[config.mk]
export PLATFORM = ihp-sg13g2
export DESIGN_NAME = serial_mod_n
export DESIGN_NICKNAME = d
export VERILOG_FILES = /design/src/rtl/serial_mod_pkg.sv /design/src/rtl/serial_mod_step_chain.sv /design/src/rtl/serial_mod_n.sv
export SDC_FILE = /design/constraint.sdc
export NUM_CORES = 1
export LEC_CHECK = 0
export BUFFER_PORTS_ARGS = -buffer_cell sg13g2_buf_2
export CORE_AREA = 22 22 85 88
export CTS_CLUSTER_DIAMETER = 40
export DETAILED_ROUTE_END_ITERATION = 16
export DIE_AREA = 0 0 107 110
export PLACE_DENSITY_LB_ADDON = 0.08
export SYNTH_ARGS = -nofsm -noshare
export SYNTH_HDL_FRONTEND = slang
export SYNTH_HIERARCHICAL = 1
export SYNTH_SLANG_ARGS = --single-unit
[constraint.sdc]
create_clock -name clk -period 0.84 [get_ports clk]
set_input_delay 0.126 -clock clk [delete_from_list [all_inputs] [get_ports clk]]
set_output_delay 0.126 -clock clk [all_outputs]
set_load 0.05 [all_outputs]
[src/rtl/serial_mod_pkg.sv]
// Shared types, limits and the single-bit remainder step for the serial modulo checker.
package serial_mod_pkg;

  localparam int DIVISOR_MIN = 2;
  localparam int DIVISOR_MAX = 256;
  localparam int W_MIN       = 1;
  localparam int W_MAX       = 8;
  localparam int MAX_RW      = 8;
  localparam int CNT_W       = 16;
  localparam logic [CNT_W-1:0] CNT_MAX = '1;

  // r < divisor, so 2r+b < 2*divisor and a single conditional subtract suffices.
  function automatic logic [MAX_RW:0] mod_step(input logic [MAX_RW:0] r,
                                               input logic            b,
                                               input logic [MAX_RW:0] divisor);
    logic [MAX_RW+1:0] t;
    t = {r, b};
    if (t >= {1'b0, divisor}) t = t - {1'b0, divisor};
    return t[MAX_RW:0];
  endfunction

endpackage

[src/rtl/serial_mod_step_chain.sv]
// Combinational W-deep chain of single-bit modulo steps: (base*2^W + x) mod DIVISOR.
module serial_mod_step_chain
  import serial_mod_pkg::*;
#(
  parameter int DIVISOR = 3,
  parameter int W       = 1,
  parameter int RW      = 2
) (
  input  logic [RW-1:0] base_i,
  input  logic [W-1:0]  x_i,
  output logic [RW-1:0] nxt_o
);

  localparam logic [MAX_RW:0] DIV_L = (MAX_RW+1)'(DIVISOR);

  logic [W:0][MAX_RW:0] r;

  assign r[0] = {{(MAX_RW+1-RW){1'b0}}, base_i};

  // MSB of the digit is absorbed first.
  for (genvar i = 0; i < W; i++) begin : g_step
    assign r[i+1] = mod_step(r[i], x_i[W-1-i], DIV_L);
  end

  assign nxt_o = r[W][RW-1:0];

endmodule

[src/rtl/serial_mod_n.sv]
// Serial MSB-first modulo-DIVISOR monitor with sof/eof framing and registered frame result.
// Optional per-frame beat counter enabled by defining SERIAL_MOD_BEAT_CNT_EN.
module serial_mod_n
  import serial_mod_pkg::*;
#(
  parameter  int DIVISOR = 3,
  parameter  int W       = 1,
  localparam int RW      = $clog2(DIVISOR)
) (
  input  logic          clk,
  input  logic          reset,
  input  logic          valid_i,
  input  logic          sof_i,
  input  logic          eof_i,
  input  logic [W-1:0]  x_i,
  output logic [RW-1:0] rem_o,
  output logic          div_o,
  output logic          res_valid_o,
  output logic [RW-1:0] res_rem_o,
  output logic          res_div_o
`ifdef SERIAL_MOD_BEAT_CNT_EN
  ,
  output logic [CNT_W-1:0] beat_cnt_o,
  output logic [CNT_W-1:0] res_beats_o
`endif
);

  if (DIVISOR < DIVISOR_MIN || DIVISOR > DIVISOR_MAX) begin : g_bad_divisor
    $error("serial_mod_n: DIVISOR out of range");
  end
  if (W < W_MIN || W > W_MAX) begin : g_bad_w
    $error("serial_mod_n: W out of range");
  end

  logic [RW-1:0] rem_q, rem_d, base, nxt;
  logic          res_valid_q, res_valid_d;
  logic [RW-1:0] res_rem_q, res_rem_d;
  logic          res_div_q, res_div_d;

  assign base = sof_i ? '0 : rem_q;

  serial_mod_step_chain #(.DIVISOR(DIVISOR), .W(W), .RW(RW)) u_chain (
    .base_i (base),
    .x_i    (x_i),
    .nxt_o  (nxt)
  );

  assign rem_o = valid_i ? nxt : rem_q;
  assign div_o = (rem_o == '0);

  always_comb begin
    rem_d       = rem_q;
    res_valid_d = 1'b0;
    res_rem_d   = res_rem_q;
    res_div_d   = res_div_q;
    if (valid_i) begin
      if (eof_i) begin
        rem_d       = '0;
        res_valid_d = 1'b1;
        res_rem_d   = nxt;
        res_div_d   = (nxt == '0);
      end else begin
        rem_d = nxt;
      end
    end
  end

  always_ff @(posedge clk or negedge reset) begin
    if (!reset) begin
      rem_q       <= '0;
      res_valid_q <= 1'b0;
      res_rem_q   <= '0;
      res_div_q   <= 1'b0;
    end else begin
      rem_q       <= rem_d;
      res_valid_q <= res_valid_d;
      res_rem_q   <= res_rem_d;
      res_div_q   <= res_div_d;
    end
  end

  assign res_valid_o = res_valid_q;
  assign res_rem_o   = res_rem_q;
  assign res_div_o   = res_div_q;

`ifdef SERIAL_MOD_BEAT_CNT_EN
  logic [CNT_W-1:0] cnt_q, cnt_d, cnt_base, cnt_view;
  logic [CNT_W-1:0] res_beats_q, res_beats_d;

  assign cnt_base = sof_i ? '0 : cnt_q;
  assign cnt_view = valid_i ? ((cnt_base == CNT_MAX) ? CNT_MAX : cnt_base + CNT_W'(1))
                            : cnt_q;

  always_comb begin
    cnt_d       = cnt_q;
    res_beats_d = res_beats_q;
    if (valid_i) begin
      if (eof_i) begin
        cnt_d       = '0;
        res_beats_d = cnt_view;
      end else begin
        cnt_d = cnt_view;
      end
    end
  end

  always_ff @(posedge clk or negedge reset) begin
    if (!reset) begin
      cnt_q       <= '0;
      res_beats_q <= '0;
    end else begin
      cnt_q       <= cnt_d;
      res_beats_q <= res_beats_d;
    end
  end

  assign beat_cnt_o  = cnt_view;
  assign res_beats_o = res_beats_q;
`endif

endmodule

== Word-level counts from Yosys, hierarchy flattened ==
Cells that the tools add are included.

* Flip-flop bits (word level): 6
* Output and inout port bits: 7
* Logic and storage cells: 15
* Input bits: 6

* Magnitude comparators: 1
* Reduce and logical (&&, ||, !) cells: 3
* Add/subtract/negate cells: 1
* Muxes and demuxes: 6

{| class="wikitable"
|+ Operators with widths
! kind !! number
|-
| 2-to-1 mux 2 bit || 4
|-
| zero test 2 bit || 2
|-
| greater-or-equal comparator 3 x 2 -> 1 bit (second input constant) || 1
|-
| 2-to-1 mux 1 bit || 2
|-
| AND reduction 2 bit || 1
|-
| subtractor 2 bit (second input constant) || 1
|}

== Longest topological paths before layout ==
Gate-level depths: netlist of run 1.

* Depth after elaboration: 5
* Depth in mapped cells: 5
* Gate-level depth less buffers: 5

== Modules after synthesis ==
Netlist of run 1, hierarchy kept.

{| class="wikitable"
|+ By module, submodules not included
! module !! sequential area each (µm²) !! area each (µm²) !! times used !! cells an instance
|-
| serial_mod_n || 293.9 || 477.2 || 1 || 24
|-
| serial_mod_step_chain || 0.0 || 54.4 || 1 || 5
|}

== Least setup slack after synthesis of run 1 ==
Ideal clock, no wire load.

* Path kind: flip-flop to output port
* Start point: register rem_q[1]
* End point: output div_o
* Path buffers: 0
* Cell stages (with the launch flop): 6
* Required time: 714 ps
* Slack: -120 ps
* Data arrival time: 834 ps
* Cells stage by stage: dfrbpq_1 nor2b_1 nor2_2 mux2_1 nor2_1 a21o_1

* Word-level cells in the longest chain between the ends: 5

{| class="wikitable"
|+ RTL lines
! item !! RTL line !! RTL
|-
| start, declared || serial_mod_n.sv:35 || <nowiki>logic [RW-1:0] rem_q, rem_d, base, nxt;</nowiki>
|-
| start signal, assigned || serial_mod_n.sv:75 || <nowiki>rem_q <= rem_d;</nowiki>
|-
| 2-to-1 mux 2 bit || serial_mod_n.sv:40 || <nowiki>assign base = sof_i ? '0 : rem_q;</nowiki>
|-
| net base[1] || serial_mod_n.sv:35 ||
|-
| greater-or-equal comparator 3 x 2 -> 1 bit || serial_mod_pkg.sv:18 || <nowiki>if (t >= {1'b0, divisor}) t = t - {1'b0, divisor};</nowiki>
|-
| 2-to-1 mux 2 bit || serial_mod_pkg.sv:18 ||
|-
| net nxt[0] || serial_mod_n.sv:35 ||
|-
| 2-to-1 mux 2 bit || serial_mod_n.sv:48 || <nowiki>assign rem_o = valid_i ? nxt : rem_q;</nowiki>
|-
| zero test 2 bit || serial_mod_n.sv:49 || <nowiki>assign div_o = (rem_o == '0);</nowiki>
|-
| end, declared || serial_mod_n.sv:17 || <nowiki>output logic div_o,</nowiki>
|}

The timed path passes the listed nets, and every way through them passes these cells.

== Worst setup path after layout of run 1 ==
* Start point: register rem_q[1]
* End point: output rem_o[1]

* Word-level cells in the longest chain between the ends: 4

{| class="wikitable"
|+ RTL lines
! item !! RTL line !! RTL
|-
| 2-to-1 mux 2 bit || serial_mod_n.sv:40 ||
|-
| net base[1] || serial_mod_n.sv:35 ||
|-
| greater-or-equal comparator 3 x 2 -> 1 bit || serial_mod_pkg.sv:18 ||
|-
| 2-to-1 mux 2 bit || serial_mod_pkg.sv:18 ||
|-
| net nxt[1] || serial_mod_n.sv:35 ||
|-
| 2-to-1 mux 2 bit || serial_mod_n.sv:48 ||
|-
| end, declared || serial_mod_n.sv:16 || <nowiki>output logic [RW-1:0] rem_o,</nowiki>
|}

The timed path passes the listed nets, and every way through them passes these cells.

==> results.json, run 1 <==
{
  "die_y_um": 110,
  "arrival_ps": 980,
  "critical_path_required_ps": 710,
  "rsz0062_at_grt": "true",
  "post-route-min-period_ps": 1110,
  "worst_path_max_delay_cell": "dfrbpq_1",
  "violations": "negative setup slack",
  "syn_avg_cell_area_um2": 18.3,
  "fin_worst_skew_ps": 1.42,
  "r2r_cells": 7,
  "drv_fanout": 0,
  "initial_core_util_pct": 13.2,
  "numCtsBuffers": 3,
  "synth.cell_area_um2": 532,
  "fin_ws_ps": -270,
  "setup_violations": 8,
  "totalWireLength_um": 1300,
  "hold_path_class": "primary input to register",
  "worst_pin_slew_ps": 170,
  "coreArea_um2": 4040,
  "post-place-ws_ps": -223,
  "crit_chain": "nor2b_2 -> nand2_2 -> o21ai_1 -> buf_2 -> nand2_2 -> nand2_2 -> buf_8",
  "syn_inst": 29,
  "synth-seq-cells": 6,
  "critPathBufInv": 2,
  "critPathKind": "register to primary output",
  "path_common_cell": "nand2_2",
  "synth_sequential_area_ratio_pct": 55.3,
  "hpwl_um": 1050,
  "worstHoldPathCells": 2,
  "ys_types": 12,
  "io_buffers": 12,
  "cts_tree": "done",
  "gr-total-overflow": 0,
  "clock_latency_ps": 140,
  "post-route-cell-area_um2": 827,
  "hold_end": "rem_q[1]$_DFFE_PN0P_",
  "grt_pass1_wl_um": 2050,
  "r2r_start": "rem_q[1]$_DFFE_PN0P_",
  "whs_ps": 157,
  "cts_buffer_depth": 2,
  "critPathLaunch": "rem_q[1]$_DFFE_PN0P_",
  "ant_nets": 0,
  "drive_gt1_share_pct": 52.7,
  "drv_cap": 0,
  "relSlewSlack_pct": 93.2,
  "place_area_um2": 700,
  "worst_path_dominant_cell_family": "simple AND/OR/NAND/NOR gates",
  "n_tap_cell": 0,
  "gp_congestion": 0.479,
  "yosys_warnings": 4,
  "cts.clk_slew.worst_paths_ps": 40,
  "grt_pass1_vias": 329,
  "antenna_found_initial": 0,
  "n_fill_cell": 306,
  "fin_crit_sh_pct": 132,
  "endpoint_kind": "primary output",
  "ir_drop_mv": 2.95,
  "cts.sinks": 6,
  "clockRootBuffer": "buf_2",
  "vias": 269,
  "power_mw": 0.737,
  "hold_viol_final": 0,
  "rr_endpoint": "rem_q[1]$_DFFE_PN0P_",
  "r2r_setup_slack_ps": -150,
  "grt_max_degree": 8,
  "die-area_um2": 11800,
  "leakagePower_nw": 203,
  "diodes": 0,
  "worstSetupStartpointType": "register",
  "drc": 0,
  "via_per_inst": 4.89,
  "max_clock_freq_ghz": 0.901,
  "ios": 13,
  "cts_max_level": 1,
  "worstHoldStart": "eof_i",
  "p_per_area_nw_per_um2": 891,
  "firstDrtPassIters": 2,
  "cts_hold_buf": 0,
  "critical-path-max-stage-delay_ps": 180,
  "fp.dieW_um": 107,
  "num_rows": 17,
  "fin_nets": 63,
  "grt_use_total_pct": 1.77,
  "status": "complete, but fails checks",
  "avgRoutedWirePerCell_um": 23.6,
  "crit_path_max_fanout": 3,
  "drtIter0Drc": 5,
  "tns_ps": -1140,
  "syn_nets": 35,
  "area_growth_pct": 55.6,
  "maxSlewViolCount": 0
}
-- report_power, final --
| group | internal [mW] | total, mW | switching (mW) |
|---|---|---|---|
| combinational | 0.0794 | 0.182 | 0.102 |
| sequential | 0.419 | 0.427 | 0.00791 |
| clock | 0.0699 | 0.129 | 0.0586 |
-- logic make-up after synthesis --
logic type             synth area share [%]
AND/OR/NAND/NOR                        22.5
multiplexers                           13.7
AO/OA/AOI/OAI                          7.51
flip-flops                             55.3
buffers and inverters                  1.02
-- worst max path at each step --
stage | end | slack (ps) | depth (start not counted)
3_5_place_dp | div_o | -220 | 6
6_report | rem_o[1] | -270 | 7
3_3_place_gp | div_o | -210 | 6
2_1_floorplan | div_o | -30 | 5
5_1_grt | rem_o[1] | -360 | 7
4_1_cts | div_o | -300 | 6
-- final cells by class --
type,count,area (um2),area share (%)
Inverter,1,5.44,0.658
Multi-Input combinational cell,22,263,31.8
Clock buffer,3,27.2,3.29
Sequential cell,6,294,35.5
Timing Repair Buffer,23,238,28.7
-- routing by layer --
layer   up-vias  wire length [um]  share of wire [%]  track usage (%)
Metal3        0               602                 46             3.25
Metal1      153                 -                  -                -
Metal5        -                 0                  0                0
Metal2      116               693                 53             3.88
Metal4        0                 0                  0                0
-- synth_stat cells --
cell type	n	area, um2
nand2b_1	3	27.2
nor2_2	1	10.9
nand2_1	5	36.3
dfrbpq_1	6	294
nor2_1	1	7.26
mux2_1	4	72.6
inv_1	1	5.44
a21o_1	1	12.7
o21ai_1	3	27.2
nor2b_1	2	18.1
nor3_1	1	9.07
nand2_2	1	10.9
-- registers in the layout (all words and copies together) (netlist names) --
signal       count
rem_q            2
res_valid_o      1
res_rem_o        2
res_div_o        1
-- timing repair --
item / 4_1_cts / 5_1_grt
pin swaps: 3 / 3
resized for setup: 8 / 6
setup buffers: 32 / 4
endpoints found under the setup margin: 7 / 8
-- per-stage QoR --
stage | util, % | cells
6_report | 20.5 | 55
5_1_grt | 20.5 | 55
4_1_cts | 19.8 | 54
3_5_place_dp | 17.3 | 47
3_3_place_gp | 17.3 | 47
2_1_floorplan | - | 29
-- placed cells by master (no fill, tap or decap) --
| master | Yosys | routed |
|---|---|---|
| buf_2 | 0 | 15 |
| buf_1 | 0 | 8 |
| nand2_2 | 1 | 6 |
| dfrbpq_1 | 6 | 6 |
| mux2_1 | 4 | 4 |
| nand2b_1 | 3 | 3 |
| o21ai_1 | 3 | 3 |
| buf_8 | 0 | 3 |
| nor2b_2 | 0 | 2 |
| nor2_2 | 1 | 2 |
| nor3_1 | 1 | 1 |
| a21o_2 | 0 | 1 |
| inv_1 | 1 | 1 |
-- worst reg2reg max path, delay by kind of cell (launching register included) --
kind,cells,stage delay [ps]
and+or+nand+nor,3,260
buffers and inverters,2,200
AOI/OAI and AO/OA,2,230
DFF,1,180
(Power assumes the default switching activity.)
==> inputs of run 2 (changes only) <==
--- a/config.mk
+++ b/config.mk
@@ -5,7 +5,8 @@
 export SDC_FILE = /design/constraint.sdc
 export NUM_CORES = 1
 export LEC_CHECK = 0
-export BUFFER_PORTS_ARGS = -buffer_cell sg13g2_buf_2
+export ABC_AREA = 1
+export BUFFER_PORTS_ARGS = -buffer_cell sg13g2_buf_1
 export CORE_AREA = 22 22 85 88
 export CTS_CLUSTER_DIAMETER = 40
 export DETAILED_ROUTE_END_ITERATION = 16
==> run 2 against run 1 <==
Against the previous run:
- register-to-register slack better by 170 ps
- sequential cell count unchanged
- final area increased by 7.0%
- synthesized cell count up 38%
- power rose by 2.6%
- critical endpoint is now div_o
- largest power group unchanged
- the run still ends with negative setup slack unresolved
- clock power increased by 9%
- highest routed layer unchanged
==> results.json, run 2 <==
{
  "totalWireLength_um": 1350,
  "hold_path_class": "primary input to register",
  "cts_tree": "done",
  "gp_congestion": 0.494,
  "fin_crit_sh_pct": 121,
  "rsz0062_at_grt": "true",
  "worst_pin_slew_ps": 232,
  "swShare_pct": 25.2,
  "diodes": 0,
  "hpwl_um": 1100,
  "drtIter0Drc": 11,
  "post-place-ws_ps": -34.0,
  "final_cell_mix": "buf_1 (13), nand2_2 (12), nand2_1 (6), buf_2 (6), dfrbpq_1 (6)",
  "synth-seq-cells": 6,
  "setup_violations": 3,
  "p_sw_mw": 0.190,
  "firstDrtPassIters": 2,
  "worstSetupStartpointType": "register",
  "hold_viol_final": 0,
  "max_clock_freq_ghz": 0.981,
  "p_per_area_nw_per_um2": 854,
  "final_common_cell": "buf_1",
  "die_y_um": 110,
  "multi_input_area_um2": 285,
  "final_cells": 63,
  "coreArea_um2": 4040,
  "clockRootBuffer": "buf_2",
  "drc": 0,
  "post-route-min-period_ps": 1020,
  "synth_commonest_cells": "nand2_1 (9), nand2_2 (9), dfrbpq_1 (6)",
  "ant_nets": 0,
  "ys_types": 12,
  "numCtsBuffers": 3,
  "fin_worst_skew_ps": 3.04,
  "wl_metal2_um": 598,
  "antenna_found_initial": 0,
  "synthTopCellsByArea": "dfrbpq_1 (50%), nand2_2 (17%), nand2_1 (11%), inv_2 (4.9%), nand3_1 (3.1%)",
  "ir_drop_mv": 3.20,
  "leakagePower_nw": 201,
  "syn_nets": 46,
  "synth_top_cell_by_area": "dfrbpq_1",
  "n_fill_cell": 301,
  "dp_cells": 56,
  "cts_buffer_depth": 2,
  "via_per_inst": 4.56,
  "endpoint_kind": "primary output",
  "syn_avg_cell_area_um2": 14.8,
  "crit_path_max_fanout": 2,
  "route.metal4.wl_um": 0,
  "pwr-share-comb_pct": 25.3,
  "synth_sequential_area_ratio_pct": 49.7,
  "cts_max_level": 1,
  "r2r_setup_slack_ps": 20,
  "grt_use_total_pct": 1.98,
  "fin_ws_ps": -180,
  "violations": "negative setup slack",
  "vias": 287,
  "num_rows": 17,
  "yosys_warnings": 4,
  "fin_nets": 71,
  "critical_path_required_ps": 710,
  "grt_pass1_vias": 364,
  "grt_max_degree": 7,
  "cts.clk_slew.worst_paths_ps": 40,
  "arrival_ps": 890,
  "cts.sinks": 6,
  "synth_ff_type": "dfrbpq_1",
  "area_growth_pct": 49.7,
  "clock_latency_ps": 150,
  "gr-total-overflow": 0,
  "grt_pass1_wl_um": 2230,
  "intPower_mw": 0.565,
  "syn_inst": 40,
  "fp.dieW_um": 107,
  "clockPowerShare_pct": 18.6,
  "drive_gt1_share_pct": 52.4,
  "die-area_um2": 11800,
  "ios": 13,
  "maxSlewViolCount": 0,
  "drv_cap": 0,
  "relSlewSlack_pct": 90.8,
  "drv_fanout": 0,
  "status": "complete, but fails checks",
  "critPathKind": "register to primary output",
  "initial_core_util_pct": 14.6,
  "io_buffers": 12,
  "whs_ps": 208,
  "synth_top_area_share_pct": 49.7,
  "avgRoutedWirePerCell_um": 21.4,
  "metal3WireLength_um": 747,
  "tns_ps": -480,
  "synth.cell_area_um2": 591,
  "n_tap_cell": 0,
  "seqCellArea_um2": 294,
  "pwr-share-seq_pct": 56.1
}
run 2: cell types whose count changed after synthesis, moves of 2 or more:
cell / before / now
inv_2: 0 / 4
mux2_1: 4 / 0
nand2_1: 5 / 9
nand2_2: 1 / 9
nand2b_1: 3 / 0
nand3_1: 0 / 2
run 2: final cells by class:
type	count	share of cell area [%]
clock buffers	3	3.07
inverters	6	4.71
multi-input cells	28	32.2
flip-flops and latches	6	33.2
repair buffers	20	26.8
run 2: critical path: stages (launching register included):
cell      delay, ps
dfrbpq_1        190
nor2b_2         120
nand2_2          70
inv_2            30
a21oi_2          30
nand2_2          40
nand2_2          80
nor2_2           80
buf_8           100
run 2: metrics by stage:
stage | util [%] | instance area [um2] | power (mW)
2_1_floorplan | - | 615 | 0.531
3_3_place_gp | 19.3 | 780 | 0.605
3_5_place_dp | 19.3 | 780 | 0.604
4_1_cts | 22.7 | 918 | 0.769
5_1_grt | 21.9 | 885 | 0.790
6_report | 21.9 | 885 | 0.756
run 2: per-layer routing:
layer,up-vias,GRT usage (%),part of all wire [%]
Metal5,-,0,0
Metal4,0,0,0
Metal3,0,3.76,55
Metal2,115,4.17,44
Metal1,172,-,-
run 2: cell families after synthesis:
| group | Yosys count | share of synthesized area, % |
|---|---|---|
| AO/OA/AOI/OAI | 3 | 4.60 |
| buffers and inverters | 6 | 6.75 |
| flip-flops | 6 | 49.7 |
| AND/OR/NAND/NOR | 25 | 39.0 |
run 2: path summary, 6_finish.rpt:
path	from	end	depth (start not counted)
worst max-delay path	rem_q[0]$_DFFE_PN0P_	div_o	8
worst min-delay path	eof_i	rem_q[1]$_DFFE_PN0P_	2
worst max register to register	rem_q[1]$_DFFE_PN0P_	rem_q[0]$_DFFE_PN0P_	7
worst min register to register	res_div_o$_DFFE_PN0P_	res_div_o$_DFFE_PN0P_	2
max in group asynchronous	reset	res_rem_o[1]$_DFFE_PN0P_	1
min in group asynchronous	reset	res_valid_o$_DFF_PN0_	1
run 2: what timing repair did:
item / in CTS / in global routing
hold buffers: 0 / 0
endpoints found under the setup margin: 3 / 8
gates resized for setup: 2 / 5
cloned: 0 / 0
setup buffers: 10 / 3
pin swaps: 5 / 4
run 2: power by group through the flow:
stage / clock (mW) / sequential, mW / combinational (mW)
2_1_floorplan: 0 / 0.463 / 0.0677
3_3_place_gp: 0 / 0.429 / 0.176
3_5_place_dp: 0 / 0.429 / 0.175
4_1_cts: 0.146 / 0.424 / 0.199
5_1_grt: 0.159 / 0.426 / 0.205
6_report: 0.140 / 0.424 / 0.191
==> inputs of run 3 (changes only) <==
--- a/config.mk
+++ b/config.mk
@@ -12,6 +12,7 @@
 export DETAILED_ROUTE_END_ITERATION = 16
 export DIE_AREA = 0 0 107 110
 export PLACE_DENSITY_LB_ADDON = 0.08
+export REMOVE_ABC_BUFFERS = 1
 export SYNTH_ARGS = -nofsm -noshare
 export SYNTH_HDL_FRONTEND = slang
 export SYNTH_HIERARCHICAL = 1
==> run 3 against run 2 <==
Against the previous run:
- the run still ends with negative setup slack unresolved
- critical path type unchanged
- largest power group unchanged
- largest cell class unchanged
- power down 1.8%
- register-to-register slack got worse by 60 ps
- global-route usage down 0.11 points
- critical path depth is the same
- hold slack about the same
==> results.json, run 3 (same netlist as run 2, synthesis figures left out) <==
{
  "drv_cap": 0,
  "p_per_area_nw_per_um2": 856,
  "crit_path_max_fanout": 2,
  "grt_use_total_pct": 1.87,
  "wl_metal2_um": 726,
  "grt_max_degree": 7,
  "io_buffers": 12,
  "pwr-share-seq_pct": 57.3,
  "violations": "negative setup slack",
  "maxSlewViolCount": 0,
  "grt_pass1_vias": 364,
  "numCtsBuffers": 3,
  "area_growth_pct": 46.6,
  "max_clock_freq_ghz": 0.978,
  "hold_viol_final": 0,
  "die_y_um": 110,
  "fp.dieW_um": 107,
  "drive_gt1_share_pct": 47.0,
  "fin_crit_sh_pct": 122,
  "grt_pass1_wl_um": 2170,
  "antenna_found_initial": 0,
  "coreArea_um2": 4040,
  "power_mw": 0.742,
  "gr-total-overflow": 0,
  "swShare_pct": 24.7,
  "relSlewSlack_pct": 91.2,
  "drv_fanout": 0,
  "setup_violations": 6,
  "worstSetupStartpointType": "register",
  "ios": 13,
  "drtIter0Drc": 11,
  "totalWireLength_um": 1360,
  "cts_buffer_depth": 2,
  "drc": 0,
  "firstDrtPassIters": 2,
  "n_fill_cell": 304,
  "clockRootBuffer": "buf_2",
  "fin_nets": 74,
  "die-area_um2": 11800,
  "final_cell_mix": "buf_1 (18), nand2_2 (12), nand2_1 (6), dfrbpq_1 (6)",
  "leakagePower_nw": 201,
  "metal3WireLength_um": 638,
  "gp_congestion": 0.474,
  "routed.top_layer": "Metal3",
  "initial_core_util_pct": 14.6,
  "r2r_cells": 7,
  "cts_hold_buf": 0,
  "postLayoutCoreUtil_pct": 21.5,
  "final_common_cell": "buf_1",
  "worstHoldPathCells": 2,
  "cts_tree": "done",
  "arrival_ps": 900,
  "ir_drop_mv": 4.84,
  "diodes": 0,
  "p_sw_mw": 0.183,
  "pwr-share-comb_pct": 24.7,
  "fin_ws_ps": -183,
  "post-place-ws_ps": -144,
  "cts_max_level": 1,
  "cts.clk_slew.worst_paths_ps": 40,
  "clock_latency_ps": 140,
  "hold_path_class": "primary input to register",
  "rsz0062_at_grt": "true",
  "post-route-min-period_ps": 1020,
  "fin_worst_skew_ps": 4.68,
  "clockPowerShare_pct": 18.0,
  "endpoint_kind": "primary output",
  "via_per_inst": 4.62,
  "intPower_mw": 0.559,
  "route.metal4.wl_um": 0,
  "n_tap_cell": 0,
  "ant_nets": 0,
  "cts.sinks": 6,
  "whs_ps": 208,
  "critical_path_required_ps": 710,
  "hpwl_um": 1110,
  "avgRoutedWirePerCell_um": 20.7,
  "worst_pin_slew_ps": 222,
  "vias": 305,
  "num_rows": 17,
  "critPathKind": "register to primary output",
  "status": "complete, but fails checks"
}
-- run 3: worst paths after layout --
| path | from | end | slack [ps] |
|---|---|---|---|
| max | rem_q[1]$_DFFE_PN0P_ | div_o | -180 |
| min | eof_i | rem_q[0]$_DFFE_PN0P_ | 210 |
| max reg2reg | rem_q[1]$_DFFE_PN0P_ | res_rem_o[1]$_DFFE_PN0P_ | -40 |
| min reg2reg | res_rem_o[1]$_DFFE_PN0P_ | res_rem_o[1]$_DFFE_PN0P_ | 300 |
| max in group asynchronous | reset | rem_q[0]$_DFFE_PN0P_ | 540 |
| min in group asynchronous | reset | res_rem_o[0]$_DFFE_PN0P_ | 280 |
-- run 3: final cells by class --
class                   count  area, um2  share of cell area, %
repair buffers             23        220                   25.3
clock buffers               3       27.2                   3.14
inverters                   6       41.7                   4.81
flip-flops and latches      6        294                   33.9
multi-input cells          28        285                   32.8
-- run 3: power by group through the flow --
stage	clock network [mW]	logic, mW	registers (mW)
final	0.134	0.184	0.425
after global routing	0.150	0.199	0.427
after CTS	0.138	0.182	0.425
after detailed placement	0	0.171	0.430
after global placement	0	0.174	0.429
after floorplan	0	0.0636	0.463
-- run 3: timing repair --
action	CTS	global route
gates resized for setup	7	4
endpoints found under the setup margin	8	8
pin swaps	7	6
cloned	0	0
setup buffers	44	6
-- run 3: worst max-delay path: stages (launching register included) --
cell and delay (ps):
dfrbpq_1 180, nor2b_2 130, nand2_2 70, nand2_2 40, nor2b_2 40, nand2_2 40, nand2_2 80, nor2_2 80
buf_8 100
-- run 3: routing by layer --
metal,up-vias,track usage [%]
Metal2,126,4.62
Metal5,-,0
Metal3,0,3.03
Metal4,0,0
Metal1,179,-
-- run 3: per-stage QoR --
step                cells  TNS (ps)  area (um2)
finish                 66      -521         867
global route           66     -1140         867
CTS                    66      -700         860
detailed placement     58      -587         771
global placement       58      -632         771
floorplan              40      -224         591
